===== src/rtl/poly_synth_pwm.sv =====
// -----------------------------------------------------------------------------
// poly_synth_pwm
//
// Polyphonic square-wave synthesiser core with a PWM DAC back end.
//
// Each of NVOICES voices has a runtime-programmable half-period (in clock
// cycles). A global octave shift divides every half-period by 2^octave. Each
// voice carries an amplitude envelope that either follows its gate instantly
// (gate mode) or ramps one step per prescaler tick (ramp mode). The voices are
// summed by an amplitude mixer. The mixer feeds a PWM DAC whose duty value is
// latched only at frame boundaries, so a frame is never cut short.
//
// Ports:
//   i_clk        system clock, every register updates on the rising edge
//   i_rst_n      asynchronous active-low reset, clears all state at once
//   i_note_en    per-voice gate, active high
//   i_cfg_we     half-period write strobe
//   i_cfg_addr   voice index for the write; indices >= NVOICES are ignored
//   i_cfg_data   half-period value in clock cycles (0 mutes the voice)
//   i_octave     global pitch shift, divides the half-period by 2^octave
//   i_env_mode   0 = gate (instant amplitude), 1 = ramped envelope
//   i_env_rate   envelope prescaler divisor (one tick every env_rate+1 cycles)
//   o_pwm_out    PWM audio output
//   o_mix_out    registered mixer sum, exposed for observability
//   o_active     per-voice flag, high while the voice amplitude is non-zero
//
// All inputs must already be synchronous to i_clk.
// -----------------------------------------------------------------------------
module poly_synth_pwm #(
    parameter int NVOICES   = 5,
    parameter int DIV_W     = 16,
    parameter int AMP_W     = 4,
    parameter int PWM_W     = 8,
    parameter int ENV_DIV_W = 12,
    localparam int ADDR_W   = (NVOICES > 1) ? $clog2(NVOICES) : 1
) (
    input  logic                 i_clk,
    input  logic                 i_rst_n,
    input  logic [NVOICES-1:0]   i_note_en,
    input  logic                 i_cfg_we,
    input  logic [ADDR_W-1:0]    i_cfg_addr,
    input  logic [DIV_W-1:0]     i_cfg_data,
    input  logic [1:0]           i_octave,
    input  logic                 i_env_mode,
    input  logic [ENV_DIV_W-1:0] i_env_rate,
    output logic                 o_pwm_out,
    output logic [PWM_W-1:0]     o_mix_out,
    output logic [NVOICES-1:0]   o_active
);

    localparam logic [AMP_W-1:0] AMP_MAX = '1;

    // -------------------------------------------------------------------------
    // Per-voice state
    // -------------------------------------------------------------------------
    logic [DIV_W-1:0] r_hp   [NVOICES];
    logic [DIV_W-1:0] r_cnt  [NVOICES];
    logic             r_wave [NVOICES];
    logic [AMP_W-1:0] r_amp  [NVOICES];

    // -------------------------------------------------------------------------
    // Envelope prescaler
    // -------------------------------------------------------------------------
    logic [ENV_DIV_W-1:0] r_pre;
    logic                 w_tick;

    // ">=" rather than "==" so that lowering env_rate below the current count
    // produces a tick on the very next cycle instead of a long wrap-around.
    assign w_tick = (r_pre >= i_env_rate);

    always_ff @(posedge i_clk or negedge i_rst_n) begin
        if (!i_rst_n) begin
            r_pre <= '0;
        end else if (w_tick) begin
            r_pre <= '0;
        end else begin
            r_pre <= r_pre + ENV_DIV_W'(1);
        end
    end

    // -------------------------------------------------------------------------
    // Voices: half-period register, tone counter and envelope
    // -------------------------------------------------------------------------
    for (genvar gi = 0; gi < NVOICES; gi++) begin : g_voice
        logic [DIV_W-1:0] w_ehp;
        logic             w_hp_wr;
        logic             w_wrap;

        assign w_ehp = r_hp[gi] >> i_octave;

        // Only addresses below NVOICES can match a voice index, so writes to
        // out-of-range addresses fall through without touching any voice.
        assign w_hp_wr = i_cfg_we && (i_cfg_addr == ADDR_W'(gi));

        // ">=" compare: if the half-period shrinks below the running count
        // (new hp or larger octave), the counter wraps on the next cycle.
        assign w_wrap = (r_cnt[gi] >= (w_ehp - DIV_W'(1)));

        always_ff @(posedge i_clk or negedge i_rst_n) begin
            if (!i_rst_n) begin
                r_hp[gi] <= '0;
            end else if (w_hp_wr) begin
                r_hp[gi] <= i_cfg_data;
            end
        end

        always_ff @(posedge i_clk or negedge i_rst_n) begin
            if (!i_rst_n) begin
                r_cnt[gi]  <= '0;
                r_wave[gi] <= 1'b0;
            end else if (w_ehp == '0) begin
                // Zero effective half-period mutes the voice and parks it at
                // a known phase.
                r_cnt[gi]  <= '0;
                r_wave[gi] <= 1'b0;
            end else if (w_wrap) begin
                r_cnt[gi]  <= '0;
                r_wave[gi] <= ~r_wave[gi];
            end else begin
                r_cnt[gi]  <= r_cnt[gi] + DIV_W'(1);
            end
        end

        always_ff @(posedge i_clk or negedge i_rst_n) begin
            if (!i_rst_n) begin
                r_amp[gi] <= '0;
            end else if (!i_env_mode) begin
                r_amp[gi] <= i_note_en[gi] ? AMP_MAX : '0;
            end else if (w_tick) begin
                // Direction follows the current gate, so a gate change in the
                // middle of a ramp simply reverses from the present level.
                if (i_note_en[gi] && (r_amp[gi] != AMP_MAX)) begin
                    r_amp[gi] <= r_amp[gi] + AMP_W'(1);
                end else if (!i_note_en[gi] && (r_amp[gi] != '0)) begin
                    r_amp[gi] <= r_amp[gi] - AMP_W'(1);
                end
            end
        end

        assign o_active[gi] = (r_amp[gi] != '0);
    end

    // -------------------------------------------------------------------------
    // Mixer: sum of the amplitudes of all voices whose square wave is high.
    // PWM_W is sized so that the full sum cannot overflow.
    // -------------------------------------------------------------------------
    logic [PWM_W-1:0] w_mix_sum;
    logic [PWM_W-1:0] r_mix;

    always_comb begin
        w_mix_sum = '0;
        for (int i = 0; i < NVOICES; i++) begin
            if (r_wave[i]) begin
                w_mix_sum = w_mix_sum + PWM_W'(r_amp[i]);
            end
        end
    end

    always_ff @(posedge i_clk or negedge i_rst_n) begin
        if (!i_rst_n) begin
            r_mix <= '0;
        end else begin
            r_mix <= w_mix_sum;
        end
    end

    assign o_mix_out = r_mix;

    // -------------------------------------------------------------------------
    // PWM DAC
    // -------------------------------------------------------------------------
    logic [PWM_W-1:0] r_pwm_cnt;
    logic [PWM_W-1:0] r_mix_latched;
    logic             r_pwm;

    always_ff @(posedge i_clk or negedge i_rst_n) begin
        if (!i_rst_n) begin
            r_pwm_cnt     <= '0;
            r_mix_latched <= '0;
            r_pwm         <= 1'b0;
        end else begin
            r_pwm_cnt <= r_pwm_cnt + PWM_W'(1);
            // Duty value only changes on the last count of a frame, so the
            // next frame is generated entirely from one value.
            if (&r_pwm_cnt) begin
                r_mix_latched <= r_mix;
            end
            r_pwm <= (r_pwm_cnt < r_mix_latched);
        end
    end

    assign o_pwm_out = r_pwm;

endmodule


===== config.mk =====
export PLATFORM = asap7
export DESIGN_NAME = poly_synth_pwm
export DESIGN_NICKNAME = d
export VERILOG_FILES = /design/src/rtl/poly_synth_pwm.sv
export SDC_FILE = /design/constraint.sdc
export NUM_CORES = 1
export LEC_CHECK = 0
export BUFFER_PORTS_ARGS = -buffer_cell BUFx3_ASAP7_75t_R
export CAP_MARGIN = 20
export CORE_AREA = 1 1 21.1 21.3
export CORNER = BC
export CTS_CLUSTER_DIAMETER = 5
export CTS_CLUSTER_SIZE = 24
export DETAILED_ROUTE_END_ITERATION = 7
export DIE_AREA = 0 0 22.1 22.3
export GPL_TIMING_DRIVEN = 0
export PLACE_DENSITY = 0.79
export RECOVER_POWER = 25
export SYNTH_ARGS = -nofsm -noshare
export SYNTH_HDL_FRONTEND = slang
export SYNTH_SLANG_ARGS = --single-unit

===== constraint.sdc =====
# times in ps, capacitances in fF
create_clock -name i_clk -period 690 [get_ports i_clk]
set_clock_uncertainty 15 [all_clocks]
set_input_delay 138 -clock i_clk [delete_from_list [all_inputs] [get_ports i_clk]]
set_output_delay 138 -clock i_clk [all_outputs]
set_load 2 [all_outputs]

==> results of run 1 <==
## critical path: stages
cell	delay [ps]
BUFx3	13
INVx1	11
BUFx2	25
BUFx2	30
OA211x2	39
OR3x1	36
OR5x1	45
OR2x2	27
OR3x1	24
OR4x1	31
NOR2x1	17
FAx1	41
OR4x1	28
OA211x2	32
AND2x2	23
BUFx3	22
AO21x1	17
## layer usage
| layer | vias up | share of wire (%) | global-route usage, % |
|---|---|---|---|
| M1 | 6598 | - | - |
| M2 | 9795 | 33 | 28.0 |
| M3 | 1164 | 52 | 25.6 |
| M4 | 108 | 12 | 3.29 |
| M5 | 4 | 2.6 | 2.46 |
| M6 | 0 | 0.060 | 0 |
| M7 | - | 0 | 0 |
## cell families after synthesis
kind of cell,count (synthesis)
compound gates,502
xor+xnor,97
fa+ha+maj,42
buf+inv,247
flops,220
other cells,2
simple gates,689
## how the worst max path moves through the flow
stage / start / to / slack, ps / cells after the start
6_report: i_octave[0] / r_wave[3] / 130 / 17
3_3_place_gp: i_octave[0] / r_wave[3] / 72 / 17
3_5_place_dp: i_octave[0] / r_wave[3] / 68 / 17
5_1_grt: i_octave[0] / r_wave[3] / 129 / 17
2_1_floorplan: i_octave[1] / r_wave[3] / 117 / 17
4_1_cts: i_octave[0] / r_wave[3] / 142 / 17
## registers in the layout, indices dropped and copies added, names as in the netlist
register,cells
o_mix_out,7
o_pwm_out,1
r_amp,20
r_cnt,80
r_hp,80
r_mix_latched,7
r_pre,12
r_pwm_cnt,8
r_wave,5
## where the power goes
group | switching, mW | leakage (nW) | internal [mW]
Clock | 0.234 | 7.74 | 0.281
Sequential | 0.117 | 25.0 | 0.513
Combinational | 0.373 | 116 | 0.430
Total | 0.724 | 148 | 1.22
## layout make-up
cell class / instances / area [µm²] / share of cell area (%)
multi-input combinational: 1330 / 140 / 52.4
timing repair buffer: 54 / 4.93 / 1.84
tap: 148 / 4.32 / 1.61
buffer: 94 / 7.61 / 2.84
clock inverter: 23 / 3.72 / 1.39
inverter: 153 / 6.74 / 2.52
sequential: 220 / 83.4 / 31.2
tie: 221 / 9.67 / 3.61
clock buffer: 43 / 6.97 / 2.61
## metrics by stage
step           hold WS, ps  total power [mW]  instance area (µm²)  util, %
6_report              27.1              1.95                  268     66.8
4_1_cts               27.2              1.95                  268     66.9
3_3_place_gp          29.7              1.42                  256     64.1
5_1_grt               28.6              2.01                  268     66.8
2_1_floorplan         27.1              1.33                  248        -
3_5_place_dp          30.3              1.43                  257     64.2
## cells in the final DEF (no fill, tap or decap), drive strengths merged, types with 31 or more instances in the layout
cell / n
NAND2: 194
OA21: 93
OR4: 31
OA211: 94
AND3: 88
OR3: 100
INV: 169
AO21: 172
OR2: 64
DFFASRHQN: 220
NOR2: 89
XNOR2: 70
AOI21: 37
BUF: 191
AND2: 80
TIEHI: 220
==> results by group, run 1 <==
Logic synthesis
  • Cell count after synthesis: 1,799
  • Mean area per synthesized cell: 0.132 µm²
  • Synth area leader: DFFASRHQNx1
  • Post-synthesis cell area: 238 µm²
  • Xor/xnor share of the synthesized area: 6.54%
  • Largest family of logic cells by synthesized area: simple AND/OR/NAND/NOR gates
  • Synth top area share: 35.0%
  • Simple-gate share of the synthesized area: 26.2%
  • Yosys reg bits: 220
  • Compound-gate portion of the synthesized area: 23.2%
  • Synth Flop Type: DFFASRHQNx1
  • Synth top area cells: DFFASRHQNx1, NAND2x1, AO21x1
  • Most instantiated cells after synthesis: DFFASRHQNx1, NAND2x1, AO21x1, INVx1, OR3x1
  • Most common cell in the netlist: DFFASRHQNx1
  • Adder-cell share of the synthesized area: 2.93%
  • Yosys Warn Count: 1
  • Yosys cell types: 47
  • FFs w/ async S/R, synth: 100%
  • Seq/Total Area, Yosys: 35.0%

Timing
  • FMAX: 1790 MHz
  • Crit share post-route: 81.1%
  • Fin. max-slew vios: 28
  • Final worst slack: 130 ps
  • Fin Setup TNS: 0 ps
  • Slew headroom: -1.84%
  • RSZ-0062 raised after global routing: false
  • Setup Viol. Count Final: 0
  • Min Clock Period, post-route: 560 ps
  • Worst Tran Pin Value: 326 ps
  • Final hold violations: 0

Min path
  • Hold Path End: r_pwm_cnt[0]
  • HP Start: r_pwm_cnt[0]
  • Hold path depth: 0
  • Worst min path class: flop to flop

Finish
  • Non-filler cells, final: 2,286
  • Share of cells above drive strength 1: 32.6%
  • Number of fillers in the final layout: 2,109
  • N_diodes: 0
  • Nets: 2,172
  • Area grow syn2layout: 12.4%

Setup path
  • CP max FO: 10
  • R2r setup slk: 205 ps
  • R2R cell count: 16
  • CP Class: input port to flop
  • Critical path data arrival time: 610 ps
  • CP Capture Type: flop
  • Data required, critical path: 740 ps
  • R2r endpoint: r_wave[0]
  • FF-to-FF Start: r_hp[4]
  • Worst setup SP type: input port

GRT
  • Vias in the first global route: 16,100
  • Grt total ovfl: 0
  • Pin count of the biggest net entering global routing: 87
  • Global-route wire length before repair: 7910 µm
  • Total track usage: 12.2%

CTS
  • Insertion delay to the later sink of the worst-skew pair: 75 ps
  • Root Buffer: BUFx4
  • Clk sink count: 220
  • CTS tree: done
  • Total CTS buffers: 36
  • Max H-tree Level: 2
  • Clock Tree Buf Depth: 3
  • Post-CTS resize count: 0
  • CTS clk-pin slew, worst paths: 12 ps
  • Cts hold-fix bufs: 0
  • Post-CTS setup buffers: 0

Die
  • Die Area: 493 µm²
  • Die width: 22.1 µm
  • Chip height: 22.3 µm
  • Core area: 400 µm²
  • Row count: 74
  • Io pins: 56
  • Starting density of the core: 59.5%

Routing
  • M4 wire length: 614 µm
  • Initial DRC count: 538
  • Post-Route WL: 4980 µm
  • Via count: 17,700
  • Vias per cell: 7.73
  • Routed len/inst: 2.18 µm
  • WL M2: 1670 µm
  • Length of routed M3 wiring: 2570 µm
  • Antenna-violating nets left: 0
  • Post-route DRC: 0
  • Detailed-router iteration count before antenna repair: 4

Pwr
  • Power per cell area: 7280 nW/µm²
  • Peak supply drop: 2.54 mV
  • Pleak: 148 nW

Flow run
  • # Max-Cap Violations: 0

Placed design
  • Cells after DPL: 2,220
  • Final Wtd Congestion: 0.590
  • Place WS: 68.0 ps
  • Post-DP HPWL: 3630 µm
  • # port buffers: 52

Outcome
  • Failing checks: slew limit
  • Status: finished with violations
Power figures use the tool's default switching activity.
==> inputs of run 2 (changes only) <==
Settings changed: ABC_AREA set to 1, CORE_AREA 1 1 21.1 21.3 to 1 1 22.4 22.6, DIE_AREA 0 0 22.1 22.3 to 0 0 23.4 23.6.
Clock period 690 ps to 530 ps, I/O delays scaled along.
==> run 2 against run 1 <==
Effect of this change:
- sequential power is 31% higher
- wire length is 2.0% higher
- sequential share of layout area is 4.2 points lower
- final cell count is 16% higher
- the flow now finishes without violations
- critical path type unchanged
- die area is 12% higher
==> results by group, run 2 <==
Outcome
  • Status: finished clean

CTS
  • Root Buffer: BUFx8
  • CTS clk-pin slew, worst paths: 9 ps (-4 ps)
  • Clk sink count: 220 (unchanged)
  • Total CTS buffers: 41 (+14%)
  • Max H-tree Level: 2 (unchanged)
  • Clock Tree Buf Depth: 3 (unchanged)
  • Cts hold-fix bufs: 0 (unchanged)
  • Insertion delay to the later sink of the worst-skew pair: 71 ps (-4 ps)
  • CTS tree: done

Routing
  • Post-route DRC: 0 (unchanged)
  • Post-Route WL: 5080 µm (+2.0%)
  • Routed len/inst: 1.92 µm (-12%)
  • Vias per cell: 6.88 (-11%)
  • Initial DRC count: 294 (-45%)
  • Detailed-router iteration count before antenna repair: 4 (unchanged)
  • Antenna-violating nets left: 0 (unchanged)
  • Via count: 18,200 (+3.1%)

Flow run
  • # Max-Cap Violations: 0 (unchanged)

Logic synthesis
  • Most common cell in the netlist: INVx1
  • Yosys reg bits: 220 (unchanged)
  • Most instantiated cells after synthesis: INVx1, NAND2x1, NOR2x1, DFFASRHQNx1, AO21x1
  • Cell count after synthesis: 2,140 (+19%)
  • Synth top area cells: DFFASRHQNx1, NAND2x1, NOR2x1
  • Mean area per synthesized cell: 0.127 µm² (-4.3%)
  • FFs w/ async S/R, synth: 100% (unchanged)
  • Synth area leader: DFFASRHQNx1
  • Synth Flop Type: DFFASRHQNx1
  • Seq/Total Area, Yosys: 30.8% (-4.3 points)
  • Yosys cell types: 43 (-8.5%)
  • Synth top area share: 30.8% (-4.3 points)
  • Post-synthesis cell area: 271 µm² (+14%)
  • Yosys Warn Count: 1 (unchanged)

GRT
  • M4 usage: 2.88% (-0.41 points)
  • Pin count of the biggest net entering global routing: 90 (+3.4%)
  • Global-route wire length before repair: 8270 µm (+4.5%)
  • Vias in the first global route: 17,100 (+5.8%)
  • Total track usage: 11.3% (-0.89 points)
  • Grt total ovfl: 0 (unchanged)
  • M3 usage: 24.4% (-1.2 points)
  • GRT Max-Usage Layer: M2
  • Grt M2 use: 25.4% (-2.6 points)

Pwr
  • Power per cell area: 10,900 nW/µm² (+50%)
  • Flop pwr share: 24.5% (-7.8 points)
  • Switch Pwr: 1.27 mW (+75%)
  • Switching share of power: 37.6% (+0.41 points)
  • Logic pwr share: 39.8% (-1.4 points)
  • Peak supply drop: 5.51 mV (+120%)
  • Clk network pwr share: 35.7% (+9.2 points)
  • Pleak: 178 nW (+20%)
  • Internal Power: 2.11 mW (+72%)

Setup path
  • Data required, critical path: 567 ps (-174 ps)
  • R2R cell count: 19 (+3)
  • Worst setup SP type: input port
  • CP max FO: 10 (unchanged)
  • CP Class: input port to flop
  • CP Capture Type: flop
  • Critical path data arrival time: 554 ps (-56 ps)

Finish
  • Nets: 2,521 (+16%)
  • Number of fillers in the final layout: 2,337 (+11%)
  • N_diodes: 0 (unchanged)
  • Share of cells above drive strength 1: 26.2% (-6.3 points)
  • Largest regs: r_cnt (80), r_hp (80), r_amp (20)
  • Commonest non-fill, non-tap cells in the layout: INVx1, NAND2x1, NOR2x1, DFFASRHQNx1, TIEHIx1
  • Non-filler cells, final: 2,650 (+16%)
  • Area grow syn2layout: 13.9%
  • Commonest non-fill, non-tap cell in the layout: INVx1

Timing
  • Final worst slack: 12.8 ps (-118 ps)
  • Worst Tran Pin Value: 312 ps (-13.6 ps)
  • FMAX: 1930 MHz
  • Slew headroom: 2.40% (+4.2 points)
  • Final hold violations: 0 (unchanged)
  • Fin. max-slew vios: 0 (-100%)
  • Min Clock Period, post-route: 517 ps
  • Setup Viol. Count Final: 0 (unchanged)
  • RSZ-0062 raised after global routing: false
  • Fin Setup TNS: 0 ps (unchanged)
  • Crit share post-route: 97.6%

Placed design
  • Post-DP HPWL: 3850 µm (+6.1%)
  • Final Wtd Congestion: 0.586 (-0.64%)
  • # port buffers: 53 (+1.9%)
  • Place WS: -67.1 ps (-135 ps)
  • Cells after DPL: 2,572 (+16%)

Die
  • Die Area: 552 µm² (+12%)
  • Die width: 23.4 µm (+5.9%)
  • Starting density of the core: 59.6% (+0.12 points)
  • Chip height: 23.6 µm (+5.8%)
  • Io pins: 56 (unchanged)
  • Row count: 79 (+6.8%)
  • Core area: 455 µm² (+14%)

Min path
  • Hold path depth: 0 (unchanged)
  • Worst min path class: flop to flop
run 2: worst paths after layout:
path / startpoint / end / slack, ps
max in group asynchronous: i_rst_n / r_wave[3] / 256
min in group asynchronous: i_rst_n / r_cnt[8] / 52
worst max-delay path: i_octave[1] / r_cnt[13] / 13
worst min-delay path: r_pwm_cnt[0] / r_pwm_cnt[0] / 23
worst max register to register: r_wave[4] / o_mix_out[5] / 49
worst min register to register: r_pwm_cnt[0] / r_pwm_cnt[0] / 23
run 2: routing by layer:
metal	wire, µm	vias up
M1	-	7139
M2	1750	10100
M3	2670	878
M4	559	93
M5	99	0
M6	0	0
M7	0	-
run 2: logic make-up (layout without fill, tap and decap cells):
group	after synthesis	in the layout	share of synthesized area, %
AOI/OAI and AO/OA	522	522	20.1
xor gates and xnor gates	130	130	7.69
adders and majority gates	28	28	1.89
buffers and inverters	374	507	7.53
DFF	220	220	30.8
other	2	221	0.0323
and+or+nand+nor	864	864	32.0
run 2: critical path: stages:
cell	delay, ps
BUFx3	13
BUFx3	23
BUFx2	34
AO21x1	19
OAI21x1	17
NAND3x2	24
NOR3x2	19
NAND3x2	21
NOR3x2	24
NAND3x1	24
INVx1	18
FAx1	55
INVx1	24
NAND3x1	21
NOR2x1	17
NAND3x1	25
NAND2x2	19
BUFx12f	24
NOR2x2	8
run 2: final cells by class:
cell class / count / area (µm²) / area share (%)
tie: 221 / 9.67 / 3.13
clock inverter: 26 / 4.20 / 1.36
timing repair buffer: 58 / 5.03 / 1.63
inverter: 307 / 13.6 / 4.39
multi-input combinational: 1544 / 167 / 54.1
clock buffer: 50 / 14.3 / 4.63
sequential: 220 / 83.4 / 27.0
tap: 158 / 4.61 / 1.49
buffer: 66 / 6.84 / 2.21
run 2: what timing repair did:
item                       in CTS  in global routing
gates resized for setup         0                  4
setup buffers                   0                  3
setup endpoints to repair       0                 10
hold endpoints to repair        0                  0
run 2: power by group through the flow:
stage / combinational (mW) / clock, mW / sequential (mW)
5_1_grt: 1.41 / 1.24 / 0.836
3_3_place_gp: 1.33 / 0 / 0.836
4_1_cts: 1.35 / 1.21 / 0.826
2_1_floorplan: 1.21 / 0 / 0.816
3_5_place_dp: 1.34 / 0 / 0.834
6_report: 1.35 / 1.21 / 0.828
run 2: per-stage QoR:
stage / hold WS [ps] / cell area [µm²] / utilization, % / power, mW
floorplan: 22.1 / 281 / - / 2.03
global placement: 24.3 / 290 / 63.7 / 2.16
detailed placement: 24.3 / 291 / 63.9 / 2.18
CTS: 23.0 / 309 / 67.9 / 3.39
global route: 24.3 / 309 / 67.9 / 3.49
finish: 22.7 / 309 / 67.9 / 3.38
